===== config.mk =====
export PLATFORM = asap7
export DESIGN_NAME = sel_lu_arbiter_flat
export DESIGN_NICKNAME = d
export VERILOG_FILES = /design/src/rtl/sel_lu_arbiter_if.sv /design/src/rtl/sel_lu_arbiter.sv /design/src/flat_wrapper.sv
export SDC_FILE = /design/constraint.sdc
export NUM_CORES = 1
export LEC_CHECK = 0
export ABC_AREA = 1
export BUFFER_PORTS_ARGS = -buffer_cell BUFx2_ASAP7_75t_R
export CAP_MARGIN = 20
export CORE_AREA = 1 1 8.1 8.3
export CORNER = BC
export CTS_BUF_LIST = BUFx8_ASAP7_75t_R
export DETAILED_ROUTE_END_ITERATION = 12
export DIE_AREA = 0 0 9.1 9.3
export SLEW_MARGIN = 20
export SYNTH_ARGS = -nofsm -noshare
export SYNTH_HDL_FRONTEND = slang
export SYNTH_SLANG_ARGS = --single-unit

===== constraint.sdc =====
# times in ps, capacitances in fF
create_clock -name clk -period 139 [get_ports clk]
set_input_delay 6.95 -clock clk [delete_from_list [all_inputs] [get_ports clk]]
set_output_delay 6.95 -clock clk [all_outputs]
set_load 1 [all_outputs]

===== src/rtl/sel_lu_arbiter_if.sv =====
// sel_lu_arbiter_if: client handshake, result and logic-unit bus of the two-client arbiter
interface sel_lu_arbiter_if #(parameter int WIDTH = 4);
  logic             req0, req1;
  logic [WIDTH-1:0] a0, b0, a1, b1;
  logic             op0, op1;
  logic             gnt0, gnt1, done0, done1;
  logic [WIDTH-1:0] result;
  logic             busy;
  logic [WIDTH-1:0] lu_a, lu_b;
  logic             lu_chave;
  logic [WIDTH-1:0] lu_s;
  modport slave (
    input  req0, req1, a0, b0, a1, b1, op0, op1, lu_s,
    output gnt0, gnt1, done0, done1, result, busy, lu_a, lu_b, lu_chave
  );
  modport master (
    output req0, req1, a0, b0, a1, b1, op0, op1, lu_s,
    input  gnt0, gnt1, done0, done1, result, busy, lu_a, lu_b, lu_chave
  );
endinterface


===== src/rtl/sel_lu_arbiter.sv =====
// sel_lu_arbiter: round-robin two-client sequencer for the shared AND/OR logic unit
// Optional per-client done counters enabled by SEL_ARB_OPCOUNT_EN.
module sel_lu_arbiter #(parameter int WIDTH = 4) (
  input logic clk,
  input logic reset,
  sel_lu_arbiter_if.slave bus
`ifdef SEL_ARB_OPCOUNT_EN
  ,
  output logic [7:0] cnt0,
  output logic [7:0] cnt1
`endif
);
  typedef enum logic [1:0] {IDLE, EXEC, DONE} state_t;
  state_t           state_q;
  logic             prio_q, own_q, win1;
  logic             gnt0_q, gnt1_q, done0_q, done1_q, lu_chave_q;
  logic [WIDTH-1:0] result_q, lu_a_q, lu_b_q;
  // prio_q = 1 gives client 1 the win on contention
  assign win1 = bus.req1 & (~bus.req0 | prio_q);
  always_ff @(posedge clk) begin
    if (reset) begin
      state_q    <= IDLE;
      prio_q     <= 1'b0;
      own_q      <= 1'b0;
      gnt0_q     <= 1'b0;
      gnt1_q     <= 1'b0;
      done0_q    <= 1'b0;
      done1_q    <= 1'b0;
      result_q   <= '0;
      lu_a_q     <= '0;
      lu_b_q     <= '0;
      lu_chave_q <= 1'b0;
    end else begin
      gnt0_q  <= 1'b0;
      gnt1_q  <= 1'b0;
      done0_q <= 1'b0;
      done1_q <= 1'b0;
      case (state_q)
        IDLE: if (bus.req0 | bus.req1) begin
          state_q    <= EXEC;
          own_q      <= win1;
          prio_q     <= ~win1;
          gnt0_q     <= ~win1;
          gnt1_q     <= win1;
          lu_a_q     <= win1 ? bus.a1 : bus.a0;
          lu_b_q     <= win1 ? bus.b1 : bus.b0;
          lu_chave_q <= win1 ? bus.op1 : bus.op0;
        end
        EXEC: begin
          state_q  <= DONE;
          result_q <= bus.lu_s;
          done0_q  <= ~own_q;
          done1_q  <= own_q;
        end
        default: state_q <= IDLE;
      endcase
    end
  end
  assign bus.gnt0     = gnt0_q;
  assign bus.gnt1     = gnt1_q;
  assign bus.done0    = done0_q;
  assign bus.done1    = done1_q;
  assign bus.result   = result_q;
  assign bus.busy     = state_q != IDLE;
  assign bus.lu_a     = lu_a_q;
  assign bus.lu_b     = lu_b_q;
  assign bus.lu_chave = lu_chave_q;
`ifdef SEL_ARB_OPCOUNT_EN
  logic [7:0] cnt0_q, cnt1_q;
  always_ff @(posedge clk) begin
    if (reset) begin
      cnt0_q <= '0;
      cnt1_q <= '0;
    end else if (state_q == EXEC) begin
      if (!own_q && cnt0_q != 8'hff) cnt0_q <= cnt0_q + 8'd1;
      if (own_q && cnt1_q != 8'hff) cnt1_q <= cnt1_q + 8'd1;
    end
  end
  assign cnt0 = cnt0_q;
  assign cnt1 = cnt1_q;
`endif
endmodule


===== src/flat_wrapper.sv =====
// flat-port wrapper written by rule: the top's interface ports become plain ports
module sel_lu_arbiter_flat 
#(parameter int WIDTH = 4)
  (clk, reset, bus_req0, bus_req1, bus_a0, bus_b0, bus_a1, bus_b1, bus_op0, bus_op1, bus_lu_s, bus_gnt0, bus_gnt1, bus_done0, bus_done1, bus_result, bus_busy, bus_lu_a, bus_lu_b, bus_lu_chave);
  sel_lu_arbiter_if #(.WIDTH(WIDTH)) bus_i ();
  input logic clk;
  input logic reset;
  input wire logic [$bits(bus_i.req0)-1:0] bus_req0;
  input wire logic [$bits(bus_i.req1)-1:0] bus_req1;
  input wire logic [$bits(bus_i.a0)-1:0] bus_a0;
  input wire logic [$bits(bus_i.b0)-1:0] bus_b0;
  input wire logic [$bits(bus_i.a1)-1:0] bus_a1;
  input wire logic [$bits(bus_i.b1)-1:0] bus_b1;
  input wire logic [$bits(bus_i.op0)-1:0] bus_op0;
  input wire logic [$bits(bus_i.op1)-1:0] bus_op1;
  input wire logic [$bits(bus_i.lu_s)-1:0] bus_lu_s;
  output wire logic [$bits(bus_i.gnt0)-1:0] bus_gnt0;
  output wire logic [$bits(bus_i.gnt1)-1:0] bus_gnt1;
  output wire logic [$bits(bus_i.done0)-1:0] bus_done0;
  output wire logic [$bits(bus_i.done1)-1:0] bus_done1;
  output wire logic [$bits(bus_i.result)-1:0] bus_result;
  output wire logic [$bits(bus_i.busy)-1:0] bus_busy;
  output wire logic [$bits(bus_i.lu_a)-1:0] bus_lu_a;
  output wire logic [$bits(bus_i.lu_b)-1:0] bus_lu_b;
  output wire logic [$bits(bus_i.lu_chave)-1:0] bus_lu_chave;
  assign bus_i.req0 = bus_req0;
  assign bus_i.req1 = bus_req1;
  assign bus_i.a0 = bus_a0;
  assign bus_i.b0 = bus_b0;
  assign bus_i.a1 = bus_a1;
  assign bus_i.b1 = bus_b1;
  assign bus_i.op0 = bus_op0;
  assign bus_i.op1 = bus_op1;
  assign bus_i.lu_s = bus_lu_s;
  assign bus_gnt0 = bus_i.gnt0;
  assign bus_gnt1 = bus_i.gnt1;
  assign bus_done0 = bus_i.done0;
  assign bus_done1 = bus_i.done1;
  assign bus_result = bus_i.result;
  assign bus_busy = bus_i.busy;
  assign bus_lu_a = bus_i.lu_a;
  assign bus_lu_b = bus_i.lu_b;
  assign bus_lu_chave = bus_i.lu_chave;
  sel_lu_arbiter #(.WIDTH(WIDTH)) u_core (.clk(clk), .reset(reset), .bus(bus_i));
endmodule

# ---- After elaboration in Yosys (flattened, before gate mapping)
# Index checks and enable logic that the tools add are counted.
# Widths: inputs -> output; s select.
dict set report word_totals {
  ff_bits 21
  input_bits 26
  output_inout_bits 18
  word_cells 32
}
dict set report op_classes {
  n_eq_ne 2
  reduce_logical 5
  muxes 5
  bitwise 9
}
# cell count
set op_table {}
lappend op_table {{$mux 4} 2}
lappend op_table {{$not 1->1} 6}
lappend op_table {{$pmux 2 s2} 1}
lappend op_table {{$reduce_or 3->1} 1}
lappend op_table {{$eq 2x1->1 const B} 1}
lappend op_table {{$logic_not 2->1} 1}
lappend op_table {{$mux 2} 1}
lappend op_table {{$ne 2x1->1 const B} 1}
lappend op_table {{$or 1x1->1} 2}
lappend op_table {{$reduce_and 2->1} 1}
lappend op_table {{$reduce_bool 2->1} 1}
lappend op_table {{$reduce_or 2->1} 1}
lappend op_table {{$and 1x1->1} 1}
lappend op_table {{$mux 1} 1}

# ---- Longest topological paths before layout
# Gate-level depths: netlist of the first run.
dict set report logic_depth {
  word_depth 4
  depth_mapped 5
  depth_no_buf 5
}

# ---- Worst setup path before layout of the first run
# No wires, ideal clock.
dict set report synth_timing {
  path_type {register -> register}
  start {reg u_core.state_q[1]}
  end {reg u_core.lu_chave_q (netlist: u_core.bus.lu_chave)}
  path_slack_ps 11.1
  period_less_slack_ps 127.9
  required_time_ps 124.8
  stages_incl_launch_ff 6
  arrival_time_ps 113.7
  setup_ps 14.2
  path_cell_list {DFFHQNx1 > NAND2x2 > NOR2x2 > INVx2 > NAND2x1 > AOI21x1}
}
dict set report synth_between {
  elab_chain_len 2
}
# item line_no
set synth_rtl {}
lappend synth_rtl {{from (decl)} sel_lu_arbiter.sv:14} ;# state_t state_q;
lappend synth_rtl {{from (signal assigned)} sel_lu_arbiter.sv:22} ;# state_q <= IDLE;
lappend synth_rtl {{from (signal assigned)} sel_lu_arbiter.sv:40} ;# state_q <= EXEC;
lappend synth_rtl {{from (signal assigned)} sel_lu_arbiter.sv:50} ;# state_q <= DONE;
lappend synth_rtl {{$logic_not 2->1} sel_lu_arbiter.sv:38} ;# case (state_q)
lappend synth_rtl {{$reduce_and 2->1 (no source line)} --}
lappend synth_rtl {{to (signal assigned)} sel_lu_arbiter.sv:47} ;# lu_chave_q <= win1 ? bus.op1 : bus.op0;
lappend synth_rtl {{to (decl)} sel_lu_arbiter.sv:16} ;# logic gnt0_q, gnt1_q, done0_q, done1_q, lu_chave_q;
# Every way passes these cells.
# A chain may end at the register's enable or synchronous reset.

# ---- Worst setup path after layout of the first run
dict set report layout_timing {
  start {reg u_core.state_q[1]}
  end {reg u_core.lu_b_q[1] (netlist: u_core.bus.lu_b[1])}
}
dict set report layout_between {
  elab_chain_len 2
}
# item line_no
set layout_rtl {}
lappend layout_rtl {{$logic_not 2->1} sel_lu_arbiter.sv:38}
lappend layout_rtl {{$reduce_and 2->1 (no source line)} --}
lappend layout_rtl {{to (signal assigned)} sel_lu_arbiter.sv:46} ;# lu_b_q <= win1 ? bus.b1 : bus.b0;
lappend layout_rtl {{to (decl)} sel_lu_arbiter.sv:17} ;# logic [WIDTH-1:0] result_q, lu_a_q, lu_b_q;
# Every way passes these cells.

==> results of run 1 <==
[area by class of cell]
class                   instances  share of cell area, %
repair buffers                 63                   20.2
flip-flops and latches         21                   26.5
well taps                      52                   6.55
clock inverters                 1                  0.378
clock buffers                   3                   2.27
multi-input cells              71                   35.7
inverters                      44                   8.44
[per-stage QoR]
step           std cells  setup WS, ps  total power, mW  area (µm²)
4_1_cts              255          1.72            0.621        23.1
3_3_place_gp         237          4.82            0.431        21.5
2_1_floorplan        142          11.1            0.388        17.0
3_5_place_dp         237          1.96            0.433        21.5
6_report             255          7.05            0.616        23.1
5_1_grt              255         0.782            0.636        23.1
[flip-flops by register name, indices dropped and copies added, names as in the netlist]
name	count
u_core.bus.done0	1
u_core.bus.done1	1
u_core.bus.gnt0	1
u_core.bus.gnt1	1
u_core.bus.lu_a	4
u_core.bus.lu_b	4
u_core.bus.lu_chave	1
u_core.bus.result	4
u_core.own_q	1
u_core.prio_q	1
u_core.state_q	2
[worst max-delay path: cells and delay by family (launching register included)]
family	cells	cell delay (ps)
AND/OR/NAND/NOR	3	45
buffers and inverters	1	20
AO/OA/AOI/OAI	1	9
flip-flops	1	45
[path summary, 6_finish.rpt]
path / cells after the start / endpoint / from / slack [ps]
hold / removal: 5 / u_core.bus.lu_a[0]$_SDFFE_PP0P_ / bus_a1[0] / 1
setup reg to reg: 5 / u_core.bus.lu_b[1]$_SDFFE_PP0P_ / u_core.state_q[1]$_SDFFE_PP0P_ / 7
hold reg to reg: 1 / u_core.bus.done0$_SDFF_PP0_ / u_core.own_q$_SDFFE_PP0P_ / 38
setup / recovery: 5 / u_core.bus.lu_b[1]$_SDFFE_PP0P_ / u_core.state_q[1]$_SDFFE_PP0P_ / 7
[layout by cell type (no fill, tap or decap), drive strengths merged]
master  instances
BUF            66
INV            45
AOI21          24
DFFHQN         21
NAND2          14
AOI211          9
OAI21           9
OA21            4
NOR2            4
AND3            3
AND2            2
OR2             2
[repair_timing]
action	in CTS	in global routing
endpoints found under the setup margin	0	10
resized for setup	0	1
hold buffers	14	0
hold endpoints to repair	15	0
[layer usage]
layer,GRT usage (%),vias to the layer above,wire (µm)
M1,-,555,-
M2,10.6,607,113
M3,9.80,61,152
M4,1.26,34,21
M5,3.85,0,36
M6,0,0,0
M7,0,-,0
[cells by family (layout without fill, tap and decap cells)]
logic type      Yosys count  count (layout)
flops                    21              21
buf+inv                  50             111
simple gates             25              25
compound gates           46              46
[power by group]
part / internal (mW) / switching [mW]
registers: 0.255 / 0.00768
logic: 0.0735 / 0.0984
clock network: 0.102 / 0.0793
total: 0.431 / 0.185
==> run summary, run 1 <==
status - completed
Initial Util - 34.2%
CP peak stage delay - 45 ps
vias per cell - 4.93
total detailed-routing wirelength - 324 µm
hpwl dp - 266 µm
most common cell in the netlist - INVx1
Synth area leader - DFFHQNx1
critical path required time - 162 ps
root buf cell - BUFx8
Worst setup SP type - flip-flop
post-layout min period - 132 ps
count of cell types in the netlist - 17
Seq cells post-synth - 21
buffer depth of the longest clock path - 2
1st-iter DRT viols - 23
Core ar. - 49.7 µm²
Max Fclk - 7.58 GHz
worst skew pair latency - 35 ps
CP Cell Sequence - NAND2x2, NOR2x2, INVx3, NAND2x1, AOI21x1
complex-gate fraction of the synthesized area - 34.3%
layout cell share with drive strength beyond 1 - 39.4%
Filler cells - 299
vias in the first global route - 1320
VDD IR-drop max - 6.00 mV
DR WL/cell - 1.27 µm
HP Class - input pin to flip-flop
fin nets - 230
drt drc - 0
Leak - 11.9 nW
top-area cell type share of the netlist area - 36.1%
Port Buf Inserts - 43
Worst-Margin Slew - 69.0 ps
Slew HR - 78.4%
Max-cap violations - 0
max-slew violations - 0
row cnt - 26
Area growth, synth to finish - 36.2%
Worst Path Arrival - 155 ps
Boundary Pins - 44
final setup fails - 0
Die ar. - 84.6 µm²
die height - 9.30 µm
Crit Path Class - flip-flop to flip-flop
crit path max fanout - 10
Critical-path top delay cell - DFFHQNx1
xor/xnor share of the synthesized area - 0%
Post-Synthesis Cells - 142
Post-synth ARST share - 0%
grt total ovfl - 0
synth warn - 1
synth top area cells - DFFHQNx1 (36%), AOI21x1 (16%), INVx1 (11%), AOI211x1 (9.3%), OAI21x1 (6.2%)
clock-pin slew on the worst setup and hold paths - 13 ps
Horiz. Die Dim - 9.10 µm
n_diodes - 0
Post-Route Skew - 1.67 ps
first-pass GRT wire length - 559 µm
DR vias - 1257
setup TNS - 0 ps
Post-CTS Setup Bufs - 0
Worst Setup End Kind - flip-flop
power per cell area - 26600 nW/µm²
Global Route Usage Sum - 5.21%
period utilization - 94.9%
total area of sequential cells - 6.12 µm²
GPL Wtd Cong - 0.509
Hold Violations, Final - 0
largest family of logic cells by synthesized area - compound AO/OA/AOI/OAI gates
unrepaired setup endpoints after global routing - no
final core occ - 46.6%
Routed Antenna Nets - 0
post-synthesis adder-cell area fraction - 0%
syn_nets - 168
post-synthesis cell area - 17.0 µm²
CTS tree - built
top post-synthesis cells by count - INVx1 (43), AOI21x1 (24), DFFHQNx1 (21)
Pre-Repair DR Iteration Count - 2
Main synth FF type - DFFHQNx1
syn_area_per_cell - 0.120 µm²
post-synthesis simple-gate area fraction - 14.2%
H-tree depth - 1
hold slack - 1.30 ps
Multi-input gate area - 8.25 µm²
clock sinks - 21
sequential fraction of the synthesis area - 36.1%
Num CTS Buffers - 3
largest net degree at the start of global routing - 14
No activity file was read; power rests on OpenSTA's default activity.
==> run 2: changes to the inputs <==
Settings changed: MAX_ROUTING_LAYER from default to M5.
==> run summary, run 2 (synthesis results as in run 1) <==
status - completed
Area growth, synth to finish - 36.2% (unchanged)
layout cell share with drive strength beyond 1 - 39.4% (unchanged)
Crit Path Class - flip-flop to flip-flop
first-pass GRT wire length - 548 µm (-2.0%)
Slew HR - 78.6% (+0.12 points)
WL M2 - 116 µm (+2.7%)
clock sinks - 21 (unchanged)
root buf cell - BUFx8
HP Class - input pin to flip-flop
Filler cells - 276 (-7.7%)
final setup fails - 0 (unchanged)
commonest cells after routing, fill and taps aside - BUFx2 (57), INVx1 (43), AOI21x1 (24)
Routed Antenna Nets - 0 (unchanged)
buffer depth of the longest clock path - 2 (unchanged)
Global Route Usage Sum - 6.71% (+1.5 points)
vias per cell - 4.91 (-0.32%)
crit path max fanout - 10 (unchanged)
Max Fclk - 7.57 GHz (about the same)
Num CTS Buffers - 3 (unchanged)
worst skew pair latency - 35 ps (about the same)
period utilization - 95.0% (about the same)
max-slew violations - 0 (unchanged)
Worst-Margin Slew - 68.6 ps (-0.397 ps)
VDD IR-drop max - 6.18 mV (+3.0%)
commonest non-fill, non-tap cell in the layout - BUFx2
Post-Route Skew - 1.77 ps (+0.0979 ps)
Hold Violations, Final - 0 (unchanged)
post-layout min period - 132 ps (+0.106 ps)
Worst Setup End Kind - flip-flop
hpwl dp - 268 µm (+0.90%)
critical path required time - 162 ps (about the same)
vias in the first global route - 1307 (-0.98%)
Die ar. - 84.6 µm² (unchanged)
Core ar. - 49.7 µm² (unchanged)
DR vias - 1253 (-0.32%)
M3 WL - 145 µm (-4.6%)
Worst setup SP type - flip-flop
Pre-Repair DR Iteration Count - 2 (unchanged)
Worst Path Arrival - 155 ps (about the same)
largest net degree at the start of global routing - 14 (unchanged)
unrepaired setup endpoints after global routing - no
H-tree depth - 1 (unchanged)
n_diodes - 0 (unchanged)
setup TNS - 0 ps (unchanged)
DR WL/cell - 1.27 µm (-0.31%)
Finished Layout Cells - 255 (unchanged)
Initial Util - 34.2% (unchanged)
GPL Wtd Cong - 0.561 (+10%)
Horiz. Die Dim - 9.10 µm (unchanged)
Post-CTS Setup Bufs - 0 (unchanged)
CTS tree - built
die height - 9.30 µm (unchanged)
Leak - 11.9 nW (unchanged)
total detailed-routing wirelength - 323 µm (-0.31%)
drt drc - 0 (unchanged)
routed wl M4 - 25 µm (+19%)
power per cell area - 26700 nW/µm² (+0.14%)
1st-iter DRT viols - 26 (+13%)
clock-pin slew on the worst setup and hold paths - 13 ps (about the same)
grt total ovfl - 0 (unchanged)
Boundary Pins - 44 (unchanged)
Max-cap violations - 0 (unchanged)
placed insts - 237 (unchanged)
Port Buf Inserts - 43 (unchanged)
row cnt - 26 (unchanged)
fin nets - 230 (unchanged)
[run 2: cell counts in the layout (fill, tap and decap cells not counted)]
No cell type changed its count.
[run 2: what timing repair did]
| action | in CTS | in global routing |
|---|---|---|
| setup endpoints to repair | 0 | 10 |
| endpoints found under the hold margin | 15 | 0 |
| resized for setup | 0 | 1 |
| hold buffers | 14 | 0 |
[run 2: area by class of cell]
cell class | instances | area [µm²] | area share [%]
inverter | 44 | 1.95 | 8.44
tap | 52 | 1.52 | 6.55
multi-input combinational | 71 | 8.25 | 35.7
sequential | 21 | 6.12 | 26.5
timing repair buffer | 63 | 4.68 | 20.2
clock inverter | 1 | 0.0875 | 0.378
clock buffer | 3 | 0.525 | 2.27
[run 2: worst max-delay path, stage by stage (launching register included)]
cell and delay (ps):
DFFHQNx1 45, NAND2x2 17, NOR2x2 17, INVx3 19
NAND2x1 11, AOI21x1 9
[run 2: path summary, 6_finish.rpt]
check	start	to	slack, ps	cells after the start
max	u_core.state_q[1]$_SDFFE_PP0P_	u_core.bus.lu_b[1]$_SDFFE_PP0P_	7	5
min	bus_op1	u_core.bus.lu_chave$_SDFFE_PP0P_	0.9	5
max reg2reg	u_core.state_q[1]$_SDFFE_PP0P_	u_core.bus.lu_b[1]$_SDFFE_PP0P_	7	5
min reg2reg	u_core.own_q$_SDFFE_PP0P_	u_core.bus.done0$_SDFF_PP0_	37	1
[run 2: routing by layer]
layer	up-vias	share of wire [%]	global-route usage (%)
M4	35	7.7	1.86
M1	555	-	-
M2	604	36	9.85
M5	0	11	4.00
M6	0	0	-
M3	59	45	9.73
M7	-	0	-
[run 2: metrics by stage]
step	hold slack [ps]	cell area (µm²)	power [mW]	utilization, %	setup slack [ps]
2_1_floorplan	19.8	17.0	0.388	-	11.1
3_3_place_gp	31.7	21.5	0.431	43.3	4.84
3_5_place_dp	32.0	21.5	0.433	43.3	1.43
4_1_cts	0.865	23.1	0.622	46.6	1.62
5_1_grt	2.32	23.1	0.637	46.6	1.87
6_report	0.892	23.1	0.617	46.6	6.95
[run 2: power by group]
part / switching [mW] / internal, mW / total, mW
combinational: 0.0977 / 0.0735 / 0.171
sequential: 0.00773 / 0.255 / 0.262
clock: 0.0808 / 0.103 / 0.183
total: 0.186 / 0.431 / 0.617
==> run 3: changes to the inputs <==
Settings changed: CORE_AREA 1 1 8.1 8.3 to 1 1 11 6.3, CTS_BUF_LIST BUFx8_ASAP7_75t_R to default, DIE_AREA 0 0 9.1 9.3 to 0 0 12 7.3, REMOVE_ABC_BUFFERS from default to 1.
==> run summary, run 3 (synthesis results as in run 1) <==
Worst Path Arrival - 158 ps (+3 ps)
Max Fclk - 7.42 GHz (-2.0%)
GPL Wtd Cong - 0.535 (-4.6%)
vias per cell - 5.20 (+5.8%)
drt drc - 0 (unchanged)
CP peak stage delay - 49 ps (+4 ps)
commonest non-fill, non-tap cell in the layout - BUFx2
H-tree depth - 1 (unchanged)
DR vias - 1321 (+5.4%)
post-layout min period - 135 ps (+2.69 ps)
Initial Util - 33.3% (-0.88 points)
RR Startpoint - u_core.state_q[1]$_SDFFE_PP0P_
die height - 7.30 µm (-22%)
largest net degree at the start of global routing - 14 (unchanged)
setup ws final - 4.26 ps (-2.69 ps)
DR WL/cell - 1.31 µm (+3.2%)
Power Total - 0.648 mW (+5.0%)
Slew HR - 79.2% (+0.60 points)
Routed Antenna Nets - 0 (unchanged)
HP Class - input pin to flip-flop
Pre-Repair DR Iteration Count - 2 (unchanged)
critical path required time - 162 ps (about the same)
layout cell share with drive strength beyond 1 - 43.1% (+3.6 points)
Crit Path Class - flip-flop to flip-flop
crit path launch - u_core.state_q[1]$_SDFFE_PP0P_
routed wl M4 - 15 µm (-40%)
Num CTS Buffers - 3 (unchanged)
first-pass GRT wire length - 562 µm (+2.6%)
1st-iter DRT viols - 25 (-3.8%)
Filler cells - 267 (-3.3%)
Post-Route Skew - 4.30 ps (+2.53 ps)
power per cell area - 27200 nW/µm² (+2.0%)
Die ar. - 87.6 µm² (+3.5%)
Worst setup SP type - flip-flop
Boundary Pins - 44 (unchanged)
vias in the first global route - 1382 (+5.7%)
Port Buf Inserts - 43 (unchanged)
Max-cap violations - 0 (unchanged)
Hold Violations, Final - 0 (unchanged)
Critical-path top delay cell - DFFHQNx1
final setup fails - 0 (unchanged)
clock sinks - 21 (unchanged)
buffer depth of the longest clock path - 2 (unchanged)
Place WS - 1.78 ps (+0.354 ps)
hpwl dp - 257 µm (-4.4%)
Worst-Margin Slew - 66.7 ps (-1.93 ps)
CP Cell Sequence - NAND2x2, NOR2x2, BUFx6f, OAI21x1, AOI21x1
row cnt - 19 (-27%)
commonest cells after routing, fill and taps aside - BUFx2 (69), INVx1 (43), AOI21x1 (24)
setup TNS - 0 ps (unchanged)
status - completed
n_diodes - 0 (unchanged)
fin nets - 243 (+5.7%)
hold_sp - bus_lu_s[0]
max-slew violations - 0 (unchanged)
WL M2 - 153 µm (+32%)
Core ar. - 51.0 µm² (+2.6%)
root buf cell - BUFx2
Horiz. Die Dim - 12 µm (+32%)
Worst Setup End Kind - flip-flop
VDD IR-drop max - 11.6 mV (+88%)
period utilization - 96.9% (+1.9 points)
Global Route Usage Sum - 6.55% (-0.17 points)
clock-pin slew on the worst setup and hold paths - 31 ps (+18 ps)
Buf/Inv on CP - 1 (unchanged)
grt total ovfl - 0 (unchanged)
CTS tree - built
crit path max fanout - 7 (-3)
M3 WL - 132 µm (-9.0%)
Area growth, synth to finish - 40.3%
total detailed-routing wirelength - 332 µm (+2.8%)
worst skew pair latency - 37 ps (+2 ps)
Leak - 12.7 nW (+6.9%)
family with the most delay on the worst path - flip-flops
## run 3: changes by cell type in the layout (fill, tap and decap cells not counted), sizes merged
cell  before  now
BUF       66   79
## run 3: cell type report
cell class                      instances  area [µm²]  share of cell area [%]
Multi-Input combinational cell         71        8.25                    34.6
Sequential cell                        21        6.12                    25.7
Timing Repair Buffer                   75        5.66                    23.7
Inverter                               44        1.97                    8.26
Tap cell                               38        1.11                    4.65
Clock buffer                            4       0.656                    2.75
Timing Repair inverter                  1      0.0583                   0.245
## run 3: where the power goes
group,internal (mW),switching [mW],total (mW),leakage (nW)
Sequential,0.253,0.00747,0.260,3.41
Clock,0.125,0.0782,0.203,0.587
Combinational,0.0827,0.102,0.184,8.75
Total,0.461,0.187,0.648,12.7
## run 3: stage by stage
step	area [µm²]	utilization, %	std cells	hold WS (ps)
final	23.8	46.7	254	3.29
after global routing	23.8	46.7	254	2.82
after CTS	23.5	46.1	251	2.42
after detailed placement	21.2	41.5	224	32.7
after global placement	21.2	41.5	224	32.4
after floorplan	16.3	-	136	1.68
## run 3: worst reg2reg max path, delay by kind of cell, from the launching register on
family / cells / stage delay (ps)
buf+inv: 1 / 20
compound gates: 2 / 20
simple gates: 2 / 32
flops: 1 / 49
## run 3: repair_timing
item                       4_1_cts  5_1_grt
pin swaps                        0        3
hold endpoints to repair        14        0
setup buffers                    0        2
hold buffers                    23        0
gates cloned                     0        1
gates resized for setup          1        3
setup endpoints to repair        6        5
## run 3: per-layer routing
| metal | part of all wire, % | track usage, % | vias up |
|---|---|---|---|
| M7 | 0 | - | - |
| M6 | 0 | - | 0 |
| M5 | 9.0 | 2.50 | 0 |
| M4 | 4.5 | 1.97 | 34 |
| M3 | 40 | 8.74 | 57 |
| M2 | 46 | 11.5 | 649 |
| M1 | - | - | 581 |
## run 3: final timing paths
check	slack, ps	endpoint	depth (start not counted)
setup / recovery	4	u_core.bus.lu_b[2]$_SDFFE_PP0P_	5
hold / removal	3	u_core.bus.result[0]$_SDFFE_PP0P_	5
hold reg to reg	38	u_core.bus.done0$_SDFF_PP0_	1
setup reg to reg	4	u_core.bus.lu_b[2]$_SDFFE_PP0P_	5
